==> config.mk <==
export PLATFORM = ihp-sg13g2
export DESIGN_NAME = muxn21_arb_flat
export DESIGN_NICKNAME = d
export VERILOG_FILES = /design/src/rtl/muxn21_arb_pkg.sv /design/src/rtl/muxn21_arb_if.sv /design/src/rtl/muxn21_arb_rr_arbiter.sv /design/src/rtl/muxn21_arb.sv /design/src/flat_wrapper.sv
export SDC_FILE = /design/constraint.sdc
export NUM_CORES = 1
export LEC_CHECK = 0
export ABC_AREA = 1
export BUFFER_PORTS_ARGS = -buffer_cell sg13g2_buf_2
export CAP_MARGIN = 20
export CORE_AREA = 20 20 83 86
export DETAILED_ROUTE_END_ITERATION = 8
export DIE_AREA = 0 0 103 106
export PLACE_DENSITY = 0.7
export SLEW_MARGIN = 20
export SYNTH_ARGS = -nofsm -noshare
export SYNTH_HDL_FRONTEND = slang
export SYNTH_SLANG_ARGS = --single-unit
==> constraint.sdc <==
create_clock -name CLK -period 1.5 [get_ports CLK]
set_input_delay 0.3 -clock CLK [delete_from_list [all_inputs] [get_ports CLK]]
set_output_delay 0.3 -clock CLK [all_outputs]
set_load 0.005 [all_outputs]
==> src/rtl/muxn21_arb_pkg.sv <==
// Shared definitions for the MCU data-path multiplexers: arbitration mode
// encoding and a round-robin search usable by any arbiter up to 16 requesters.
package mcu_mux_pkg;

    typedef enum logic {MUX_FIXED = 1'b0, MUX_RR = 1'b1} mux_mode_t;

    localparam int unsigned RR_MAX_N = 16;
    localparam int unsigned RR_IDX_W = 4;

    typedef struct packed {
        logic                valid;
        logic [RR_IDX_W-1:0] idx;
    } rr_grant_t;

    // First requester strictly after ptr, wrapping at n; ptr itself is checked last.
    function automatic rr_grant_t rr_next(input logic [RR_MAX_N-1:0] req,
                                          input logic [RR_IDX_W-1:0] ptr,
                                          input int unsigned        n);
        rr_grant_t        g;
        logic [RR_IDX_W:0] cand;
        g = '0;
        for (int unsigned k = 1; k <= RR_MAX_N; k++) begin
            if (k <= n) begin
                cand = {1'b0, ptr} + (RR_IDX_W + 1)'(k);
                if (cand >= (RR_IDX_W + 1)'(n)) begin
                    cand = cand - (RR_IDX_W + 1)'(n);
                end
                if (!g.valid && req[cand[RR_IDX_W-1:0]]) begin
                    g.valid = 1'b1;
                    g.idx   = cand[RR_IDX_W-1:0];
                end
            end
        end
        return g;
    endfunction

endpackage

==> src/rtl/muxn21_arb_if.sv <==
// Producer/consumer handshake bundle for muxn21_arb; the block itself uses
// the slave modport, the driving environment the master modport.
interface muxn21_arb_if #(
    parameter int unsigned WIDTH = 4,
    parameter int unsigned N     = 4
);
    localparam int unsigned SELW = $clog2(N);

    logic [N*WIDTH-1:0] IN_DATA;
    logic [N-1:0]       IN_VALID;
    logic [N-1:0]       IN_READY;
    logic               MODE;
    logic [SELW-1:0]    SEL;
    logic [WIDTH-1:0]   OUT_DATA;
    logic [SELW-1:0]    OUT_SRC;
    logic               OUT_VALID;
    logic               OUT_READY;

    modport master (
        output IN_DATA, IN_VALID, MODE, SEL, OUT_READY,
        input  IN_READY, OUT_DATA, OUT_SRC, OUT_VALID
    );

    modport slave (
        input  IN_DATA, IN_VALID, MODE, SEL, OUT_READY,
        output IN_READY, OUT_DATA, OUT_SRC, OUT_VALID
    );

endinterface

==> src/rtl/muxn21_arb_rr_arbiter.sv <==
// Combinational round-robin arbiter: grants the first requester after ptr.
module rr_arbiter
    import mcu_mux_pkg::*;
#(
    parameter  int unsigned N    = 4,
    localparam int unsigned SELW = $clog2(N)
) (
    input  logic [N-1:0]    req,
    input  logic [SELW-1:0] ptr,
    output logic [SELW-1:0] grant_idx,
    output logic            grant_valid
);

    logic [RR_MAX_N-1:0] req_ext;
    logic [RR_IDX_W-1:0] ptr_ext;
    rr_grant_t           g;

    always_comb begin
        req_ext        = '0;
        req_ext[N-1:0] = req;
        ptr_ext        = RR_IDX_W'(ptr);
        g              = rr_next(req_ext, ptr_ext, N);
        grant_valid    = g.valid;
        grant_idx      = SELW'(g.idx);
    end

endmodule

==> src/rtl/muxn21_arb.sv <==
// N-way registered multiplexer with valid/ready handshakes, fixed-select or
// round-robin arbitration, and a 1-entry full-throughput output register.
module muxn21_arb
    import mcu_mux_pkg::*;
#(
    parameter  int unsigned WIDTH = 4,
    parameter  int unsigned N     = 4,
    localparam int unsigned SELW  = $clog2(N)
) (
    input  logic         CLK,
    input  logic         RST,
    muxn21_arb_if.slave  bus
);

    localparam int unsigned NPAD = 1 << SELW;

    logic [WIDTH-1:0] out_data_q, out_data_d;
    logic [SELW-1:0]  out_src_q,  out_src_d;
    logic             out_valid_q, out_valid_d;
    logic [SELW-1:0]  ptr_q,      ptr_d;

    mux_mode_t        mode;
    logic [NPAD-1:0]  valid_pad;
    logic [SELW-1:0]  rr_idx;
    logic             rr_valid;
    logic [SELW-1:0]  grant_idx;
    logic             grant_valid;
    logic             load_ok;
    logic             xfer;
    logic [WIDTH-1:0] grant_data;
    logic [N-1:0]     in_ready;

    assign mode = mux_mode_t'(bus.MODE);

    rr_arbiter #(.N(N)) u_rr (
        .req         (bus.IN_VALID),
        .ptr         (ptr_q),
        .grant_idx   (rr_idx),
        .grant_valid (rr_valid)
    );

    // Padding to a power of two makes an out-of-range SEL read a zero valid.
    always_comb begin
        valid_pad        = '0;
        valid_pad[N-1:0] = bus.IN_VALID;
        if (mode == MUX_RR) begin
            grant_idx   = rr_idx;
            grant_valid = rr_valid;
        end else begin
            grant_idx   = bus.SEL;
            grant_valid = valid_pad[bus.SEL];
        end
        load_ok    = ~out_valid_q | bus.OUT_READY;
        xfer       = grant_valid & load_ok & ~RST;
        grant_data = '0;
        in_ready   = '0;
        for (int unsigned i = 0; i < N; i++) begin
            if (grant_idx == SELW'(i)) begin
                in_ready[i] = xfer;
                grant_data  = bus.IN_DATA[i*WIDTH +: WIDTH];
            end
        end
    end

    always_comb begin
        out_data_d  = out_data_q;
        out_src_d   = out_src_q;
        out_valid_d = out_valid_q;
        ptr_d       = ptr_q;
        if (xfer) begin
            out_data_d  = grant_data;
            out_src_d   = grant_idx;
            out_valid_d = 1'b1;
            if (mode == MUX_RR) begin
                ptr_d = grant_idx;
            end
        end else if (bus.OUT_READY) begin
            out_valid_d = 1'b0;
        end
    end

    always_ff @(posedge CLK) begin
        if (RST) begin
            out_data_q  <= '0;
            out_src_q   <= '0;
            out_valid_q <= 1'b0;
            ptr_q       <= SELW'(N - 1);
        end else begin
            out_data_q  <= out_data_d;
            out_src_q   <= out_src_d;
            out_valid_q <= out_valid_d;
            ptr_q       <= ptr_d;
        end
    end

    assign bus.IN_READY  = in_ready;
    assign bus.OUT_DATA  = out_data_q;
    assign bus.OUT_SRC   = out_src_q;
    assign bus.OUT_VALID = out_valid_q;

endmodule
==> src/flat_wrapper.sv <==
// flat-port wrapper written by rule: the top's interface ports become plain ports
module muxn21_arb_flat import mcu_mux_pkg::*;
#(
    parameter  int unsigned WIDTH = 4,
    parameter  int unsigned N     = 4,
    localparam int unsigned SELW  = $clog2(N)
)
  (CLK, RST, bus_IN_DATA, bus_IN_VALID, bus_MODE, bus_SEL, bus_OUT_READY, bus_IN_READY, bus_OUT_DATA, bus_OUT_SRC, bus_OUT_VALID);
  muxn21_arb_if #(.WIDTH(WIDTH), .N(N)) bus_i ();
  input  logic CLK;
  input  logic RST;
  input wire logic [$bits(bus_i.IN_DATA)-1:0] bus_IN_DATA;
  input wire logic [$bits(bus_i.IN_VALID)-1:0] bus_IN_VALID;
  input wire logic [$bits(bus_i.MODE)-1:0] bus_MODE;
  input wire logic [$bits(bus_i.SEL)-1:0] bus_SEL;
  input wire logic [$bits(bus_i.OUT_READY)-1:0] bus_OUT_READY;
  output wire logic [$bits(bus_i.IN_READY)-1:0] bus_IN_READY;
  output wire logic [$bits(bus_i.OUT_DATA)-1:0] bus_OUT_DATA;
  output wire logic [$bits(bus_i.OUT_SRC)-1:0] bus_OUT_SRC;
  output wire logic [$bits(bus_i.OUT_VALID)-1:0] bus_OUT_VALID;
  assign bus_i.IN_DATA = bus_IN_DATA;
  assign bus_i.IN_VALID = bus_IN_VALID;
  assign bus_i.MODE = bus_MODE;
  assign bus_i.SEL = bus_SEL;
  assign bus_i.OUT_READY = bus_OUT_READY;
  assign bus_IN_READY = bus_i.IN_READY;
  assign bus_OUT_DATA = bus_i.OUT_DATA;
  assign bus_OUT_SRC = bus_i.OUT_SRC;
  assign bus_OUT_VALID = bus_i.OUT_VALID;
  muxn21_arb #(.WIDTH(WIDTH), .N(N)) u_core (.CLK(CLK), .RST(RST), .bus(bus_i));
endmodule
==> run metrics, run 1 <==
status finished with violations; failing checks setup timing; fin util 68.1%; Setup CP Type flip-flop to primary output; vias 1249; Hold Crit Class input pin to flip-flop; Hold Path Origin RST; register-to-register setup slack -20 ps; Setup TNS -411 ps; CORE AREA 3770 sq um; crit path max fanout 6; GRT Resource Usage Total 6.19%; share of the synthesized area in the top cell type approximately 25%; final setup margin -146 ps; Syn Area/Cell 11.0 sq um; CTS Sinks 9; unrepaired setup endpoints after global routing true; share of layout cells above drive strength 1 between 40% and 50%; Slew HR 91.3%; VDD IR max a little over 2000 uV; vias in the first global route between 1000 and 1500; first-pass GRT wire length 7620 um; fin area 2570 sq um; Worst setup SP type flip-flop; # diodes 0; First-pass DRT Iterations 4; Netlist cell types 23; max-slew violation count 0; CP Data Required Time ~1200 ps; Post-CTS Hold Buffers 0; Via density 5.14; Layout Nets 270; antenna violations before repair 0; max_cap viols 0; final WL 4700 um; Hold Crit Depth 2; Starting Density 46.8%; number of buffers created by CTS 3; Worst-Skew Late Latency about 150 ps; leakage power between 0.08 and 0.09 uW; pwr/cell area 314 nW/um^2; reg2reg end u_core.bus.OUT_DATA[1]; dominant cell type by area after synthesis dfrbpq_1; final hold violation count 0; Initial DRC Count 88; synthesis-to-layout area growth 45.5%; Area after DPL 2170 sq um; Max clock buf depth 2; Post-DP HPWL between 3000 and 4000 um; Worst Clk Skew 3.40 ps; Slew @ Worst Pin around 220 ps; Die Span Y 106 um; sequential cell area fraction in the yosys report 24.9%; upper clock frequency limit 607 MHz; Ports 37; # Taps 0; crit end category primary output; worst r2r src u_core.ptr_q[0]; Final Cycle Share 110%; top post-synthesis cells by area dfrbpq_1 (25%), nand2_1 (14%), nand3_1 (9.2%); reg2reg path depth 16; Post-route DRC 0; Finish-stage setup viols 7; port bufs 36; Pwr Total slightly above 800 uW; Worst Hold End u_core.bus.OUT_VALID; total gr overflow 0; num rows 16; dpl cells approximately 210; synthesized area roughly 1800 sq um; CTS tree built; Clock transition at path regs about 50 ps; Worst EP arrival 1350 ps; largest net degree at the start of global routing 9; Die ar. around 11000 sq um; routability cong. between 0.5 and 0.6; FF+latch count, synth 9; min Tclk post-route 1650 ps; Yosys warning count 1; Detail Route Antenna Nets 0; width of the die 103 um; Layout Cells excl Fill 243; post-DR wirelength/cell between 15 and 20 um; Worst Setup SP u_core.ptr_q[0]; pins over their fanout limit 0; # H-tree levels 1; Post-Synthesis Cells 160; Root Driver buf_2
-- flip-flops by register name, indices dropped and copies added, names as in the netlist --
| signal | count |
|---|---|
| u_core.bus.OUT_DATA | 4 |
| u_core.bus.OUT_SRC | 2 |
| u_core.ptr_q | 2 |
| u_core.bus.OUT_VALID | 1 |
-- metal layers --
metal   up-vias  share of wire (%)  global-route usage (%)  routed length [um]
Metal3       39                 40                    9.02                1890
Metal2      546                 56                    17.0                2640
Metal5        -                  0                       0                   0
Metal1      664                  -                       -                   -
Metal4        0                3.6                       0                 167
-- critical path, stage by stage (launching register included) --
cell,delay [ps]
dfrbpq_2,230
buf_8,100
nand2_2,40
nand2_2,80
nor2_2,80
nand4_1,180
nand2_2,80
nor2_2,40
nor2b_2,80
nand2_2,90
nor2_1,100
buf_2,100
-- layout make-up --
class	instances	area, sq um
clock buffer	3	27.2
sequential	9	445
multi-input combinational	130	1270
clock inverter	1	5.44
inverter	16	102
tie	9	65.3
fill	219	1200
timing repair buffer	75	660
-- cells in the final DEF (no fill, tap or decap), drive strengths merged --
master  synthesis  layout
nand2b          3       3
nand3          18      18
dfrbpq          9       9
o21ai           2       2
xnor2           1       1
nand4           1       1
nor3            1       1
nor2           23      23
inv            16      17
tiehi           1       9
a21oi          15      15
xor2            1       1
nand2          47      47
buf             4      78
nor2b          17      17
and3            1       1
-- cell families after synthesis --
logic type	synth area share, %
buffers and inverters	8.73
other	0.411
XOR/XNOR	1.64
AND/OR/NAND/NOR	55.2
AO/OA/AOI/OAI	9.03
flip-flops	24.9
-- what timing repair did --
action	in CTS	in global routing
setup endpoints to repair	4	10
pin swaps	12	21
gates cloned	0	0
setup buffers	27	13
resized for setup	17	23
-- where the power goes --
group          total [uW]  switching [uW]  internal [uW]
sequential            358            10.8            347
clock                91.0            49.3           41.7
combinational         357             189            169
total                 806             249            558
-- cells in the mapped netlist (all sizes together) --
| master | instances |
|---|---|
| nand2 | 47 |
| nor2 | 23 |
| nand3 | 18 |
| nor2b | 17 |
| inv | 16 |
| a21oi | 15 |
| dfrbpq | 9 |
| buf | 4 |
| nand2b | 3 |
| o21ai | 2 |
| and3 | 1 |
| nand4 | 1 |
| nor3 | 1 |
| tiehi | 1 |
| xnor2 | 1 |
| xor2 | 1 |
-- worst max path at each step --
stage	endpoint	slack, ps	cells past startpoint
2_1_floorplan	bus_IN_READY[1]	220	11
3_3_place_gp	u_core.bus.OUT_DATA[2]	2	14
3_5_place_dp	u_core.bus.OUT_DATA[2]	-10	14
4_1_cts	bus_IN_READY[2]	-20	11
5_1_grt	bus_IN_READY[2]	-240	11
6_report	bus_IN_READY[2]	-150	11
-- through the flow --
step | setup WS, ps | hold WS (ps)
after detailed placement | -10.3 | 297
after global placement | 2.46 | 289
after CTS | -23.4 | 289
final | -146 | 291
after global routing | -236 | 283
after floorplan | 225 | 287
Power figures use the tool's default switching activity.
==> run 2, diff against run 1 <==
- CTS_BUF_LIST: default -> sg13g2_buf_4 sg13g2_buf_8
==> run metrics, run 2 (synthesis results as in run 1) <==
pwr/cell area 325 nW/um^2; Final Cycle Share 108%; Layout Nets 273; max reg flops 4; highest routed layer Metal4; pins over their fanout limit 0; antenna violations before repair 0; share of layout cells above drive strength 1 between 40% and 50%; WL Metal2 2730 um; Slew @ Worst Pin 160 ps; Detail Route Antenna Nets 0; final hold slack between 200 and 300 ps; Hold Path Origin RST; Worst Hold End u_core.bus.OUT_SRC[0]; Worst path most repeated cell buf_1; VDD IR max 2520 uV; Ports 37; upper clock frequency limit between 600 and 700 MHz; DR WL Metal4 168 um; Worst Clk Skew approximately 2.5 ps; reg2reg path depth 16; Metal3 routed WL 1850 um; vias 1273; # H-tree levels 1; most frequent cells in the layout buf_2 (46), buf_1 (27), nand2_1 (26); Root Driver buf_4; # diodes 0; # fillers approximately 220; Worst-Skew Late Latency 160 ps; DP Worst Slack -10.3 ps; Layout Cells excl Fill ~250; largest net degree at the start of global routing 9; unrepaired setup endpoints after global routing true; Starting Density 46.8%; final setup margin -114 ps; width of the die about 100 um; most common cell after layout, fill and taps aside buf_2; max_cap viols 0; First-pass DRT Iterations 4; CP Cell Sequence buf_1 -> xor2_1 -> buf_2 -> nor2_2 -> nand3_1 -> buf_1 -> buf_1 -> nand3_1 -> nand2_2 -> nand2_2 -> nor2_1 -> buf_2; total gr overflow 0; Die Span Y 106 um; GRT Resource Usage Total 6.34%; fin area about 2600 sq um; dpl cells 208; leakage power 0.0857 uW; fin util 70.1%; Die ar. 10900 sq um; synthesis-to-layout area growth 49.8%; final hold violation count 0; min Tclk post-route roughly 1600 ps; Via density 5.17; Setup CP Type flip-flop to primary output; vias in the first global route approximately 1300; crit path max fanout 5; Worst setup SP type flip-flop; Hold Crit Depth 2; Max clock buf depth 2; routability cong. 0.577; worst r2r src u_core.ptr_q[0]; max-slew violation count 0; CTS Sinks 9; slowest CP cell dfrbpq_2; Post-route DRC 0; number of buffers created by CTS 3; status finished with violations; Area after DPL ~2200 sq um; Initial DRC Count 88; CTS tree built; crit end category primary output; post-DR wirelength/cell ~19 um; first-pass GRT wire length 7810 um; Worst EP arrival 1310 ps; CORE AREA 3770 sq um; final WL 4750 um; Slew HR 93.6%; register-to-register setup slack -20 ps; failing checks setup timing; CP Data Required Time ~1200 ps; Max stage delay on crit path 220 ps; num rows 16; # Taps 0; Clock transition at path regs around 40 ps; port bufs 36; reg2reg end u_core.bus.OUT_DATA[1]; Post-DP HPWL between 3000 and 4000 um; Finish-stage setup viols 6; Hold Crit Class input pin to flip-flop
-- run 2: cell count changes in the layout (fill, tap and decap cells not counted), sizes merged --
cell	before	now
buf	78	81
-- run 2: timing repair --
item | CTS | global route
setup buffers | 26 | 15
gates resized for setup | 19 | 29
endpoints found under the setup margin | 4 | 10
pin swaps | 12 | 13
hold buffers | 0 | 0
-- run 2: stage by stage --
step	TNS [ps]	power [uW]
after floorplan	0	546
after global placement	0	624
after detailed placement	-13.3	630
after CTS	-97.2	806
after global routing	-1160	914
final	-452	861
-- run 2: power breakdown --
| group | internal (uW) | switching, uW |
|---|---|---|
| Combinational | 182 | 194 |
| Sequential | 349 | 10.3 |
| Clock | 75.2 | 50.8 |
| Total | 606 | 255 |
-- run 2: worst max path at each step --
stage	end	cells past startpoint	start	slack, ps
after floorplan	bus_IN_READY[1]	11	bus_IN_VALID[1]	220
after global placement	u_core.bus.OUT_DATA[2]	14	bus_IN_VALID[1]	2
after detailed placement	u_core.bus.OUT_DATA[2]	14	bus_IN_VALID[2]	-10
after CTS	bus_IN_READY[2]	11	u_core.ptr_q[0]	-20
after global routing	bus_IN_READY[3]	13	u_core.ptr_q[0]	-190
final	bus_IN_READY[1]	12	u_core.ptr_q[0]	-110
-- run 2: cell type report --
class / instances / area (sq um) / share of cell area [%]
Clock buffer: 3 / 43.5 / 1.64
Clock inverter: 1 / 5.44 / 0.206
Inverter: 16 / 102 / 3.84
Multi-Input combinational cell: 130 / 1270 / 48.1
Sequential cell: 9 / 445 / 16.8
Tie cell: 9 / 65.3 / 2.47
Timing Repair Buffer: 78 / 713 / 26.9
-- run 2: worst max-delay path: cells and delay by family (launching register included) --
| family | cells | cell delay (ps) |
|---|---|---|
| and+or+nand+nor | 6 | 370 |
| buffers and inverters | 5 | 420 |
| xor gates and xnor gates | 1 | 130 |
| DFF | 1 | 220 |
-- run 2: routing by layer --
| metal | vias to the layer above | track usage [%] |
|---|---|---|
| Metal1 | 675 | - |
| Metal5 | - | 0 |
| Metal4 | 0 | 0 |
| Metal2 | 552 | 17.8 |
| Metal3 | 46 | 8.89 |
==> run 3, diff against run 2 <==
- PLACE_DENSITY: 0.7 -> 0.71
- SYNTH_HIERARCHICAL: default -> 1
==> run metrics, run 3 <==
status finished with violations; failing checks setup timing; synthesis-to-layout area growth 43.9%; pwr/cell area 319 nW/um^2; crit path max fanout 7; Worst-Skew Late Latency 160 ps; most common cell after layout, fill and taps aside nand2_1; # Taps 0; Layout Nets 268; crit path to bus_IN_READY[3]; Post-route DRC 0; Ports 37; Max clock buf depth 2; synthesized area ~1800 sq um; share of the synthesized area in the top cell type 24.4%; Bufs and invs on worst path 2; number of buffers created by CTS 3; CTS Sinks 9; # H-tree levels 1; Worst Clk Skew between 1 and 1.5 ps; width of the die 103 um; CP Cell Sequence buf_8 -> nand2_1 -> nand2_1 -> nand2_1 -> nand2_1 -> nand2_1 -> nand3_1 -> nand2_2 -> nand2_2 -> nand2_2 -> nand4_1 -> nor2_1 -> buf_2; routability cong. between 0.5 and 0.6; Die ar. 10900 sq um; Yosys warning count 5; Root Driver buf_4; register-to-register setup slack 20 ps; VDD IR max 3740 uV; num rows 16; leakage power 0.0884 uW; post-DR wirelength/cell 19.3 um; final hold violation count 0; GRT Resource Usage Total 6.24%; CP Data Required Time 1200 ps; antenna violations before repair 0; min Tclk post-route ~1700 ps; Slew @ Worst Pin 164 ps; ys flop type dfrbpq_1; CTS tree built; Post-Synthesis Cells 162; port bufs 36; Finish-stage setup viols 4; Hold Crit Depth 2; worst r2r src u_core/ptr_q[0]; fin area about 2600 sq um; Post-DP HPWL 3670 um; Post-CTS Hold Buffers 0; Worst Setup SP u_core/ptr_q[0]; WP depth 13; Setup CP Type flip-flop to primary output; Initial DRC Count 105; Detail Route Antenna Nets 0; Layout Cells excl Fill 241; dpl cells 230; pins over their fanout limit 0; max-slew violation count 0; fin util 68.8%; Die Span Y 106 um; Via density 5.16; dominant cell type by area after synthesis dfrbpq_1; max reg flops 4; final setup margin -199 ps; Max stage delay on crit path 220 ps; Worst EP arrival 1400 ps; vias 1244; Pwr Total a little over 800 uW; top cells by count, synth nand2_1 (51), nand2_2 (18), nand3_1 (17), nor2_1 (15), inv_1 (14); vias in the first global route about 1300; Slew HR 93.5%; First-pass DRT Iterations 4; FF+latch count, synth 9; Setup TNS -680 ps; reg2reg path depth 17; CORE AREA 3770 sq um; Area after DPL 2350 sq um; Worst setup SP type flip-flop; Netlist cell types 22; Hold Crit Class flip-flop to flip-flop; max_cap viols 0; top post-synthesis cells by area dfrbpq_1 (24%), nand2_1 (21%), nand2_2 (11%); first-pass GRT wire length 7570 um; cell with the most instances after synthesis nand2_1; Clock transition at path regs 40 ps; crit end category primary output; upper clock frequency limit 588 MHz; final WL roughly 4600 um; reg2reg end u_core/bus.OUT_DATA[1]; share of layout cells above drive strength 1 between 40% and 50%; Final Cycle Share 113%; sequential cell area fraction in the yosys report around 24%; unrepaired setup endpoints after global routing true; slowest CP cell dfrbpq_2; total gr overflow 0; most frequent cells in the layout nand2_1 (42), buf_2 (40), nand2_2 (27); Syn Area/Cell approximately 11 sq um; # diodes 0; cell family with most CP delay simple AND/OR/NAND/NOR gates; Starting Density 47.8%; Worst path most repeated cell nand2_1; largest net degree at the start of global routing 9
[run 3: changes by cell type after synthesis, sizes merged]
cell / delta
nand2b: +1
nor2b: -16
and3: -1
inv: +4
nor2: -3
a21oi: -9
buf: -1
nor3: +3
nand3: -1
o21ai: +1
nand4: +2
nand2: +22
[run 3: logic make-up after synthesis]
logic type             share of synthesized area [%]
AO/OA/AOI/OAI                                   4.52
XOR/XNOR                                        1.61
buffers and inverters                           11.6
flip-flops                                      24.4
other                                          0.402
AND/OR/NAND/NOR                                 57.5
[run 3: repair_timing]
action                     4_1_cts  5_1_grt
pin swaps                       22       11
setup endpoints to repair        7       10
setup buffers                   10        6
gates resized for setup         19       15
[run 3: worst min-delay path by stage]
stage                                startpoint                     to  slack, ps
final                     u_core/bus.OUT_SRC[0]  u_core/bus.OUT_SRC[0]        310
after global routing      u_core/bus.OUT_SRC[1]  u_core/bus.OUT_SRC[1]        320
after CTS                 u_core/bus.OUT_SRC[0]  u_core/bus.OUT_SRC[0]        310
after detailed placement  u_core/bus.OUT_SRC[0]  u_core/bus.OUT_SRC[0]        300
after global placement    u_core/bus.OUT_SRC[0]  u_core/bus.OUT_SRC[0]        290
after floorplan           u_core/bus.OUT_SRC[0]  u_core/bus.OUT_SRC[0]        290
[run 3: power by group]
| group | switching (uW) | internal, uW |
|---|---|---|
| sequential | 11.0 | 348 |
| combinational | 182 | 159 |
| clock | 52.2 | 75.2 |
| total | 245 | 582 |
[run 3: worst register-to-register path, stage by stage (launching register included)]
cell and delay, ps:
dfrbpq_2 220, buf_8 100, nand2_1 30, nand2_1 70, nand2_1 70, nand2_1 80, nand2_1 50, nand3_1 100
nand2_2 50, buf_1 80, inv_1 30, nand2_1 40, nand2_2 100, buf_1 90, nand3_1 40, nand2_1 70
nor3_2 90, nor2_1 40
[run 3: metrics by stage]
stage	setup slack [ps]	hold slack, ps
2_1_floorplan	56.0	286
5_1_grt	-357	320
6_report	-199	306
3_3_place_gp	-67.7	292
3_5_place_dp	-114	299
4_1_cts	-140	310
[run 3: final cells by class]
cell class | count | area (sq um)
Multi-Input combinational cell | 129 | 1220
Fill cell | 217 | 1180
Clock inverter | 1 | 5.44
Timing Repair Buffer | 70 | 675
Tie cell | 9 | 65.3
Inverter | 20 | 142
Clock buffer | 3 | 43.5
Sequential cell | 9 | 445
[run 3: layer usage]
metal	wire, um	vias to the layer above	GRT usage (%)	part of all wire (%)
Metal5	0	-	0	0
Metal4	250	0	0	5.4
Metal3	2180	49	10.3	47
Metal2	2210	534	15.4	48
Metal1	-	661	-	-
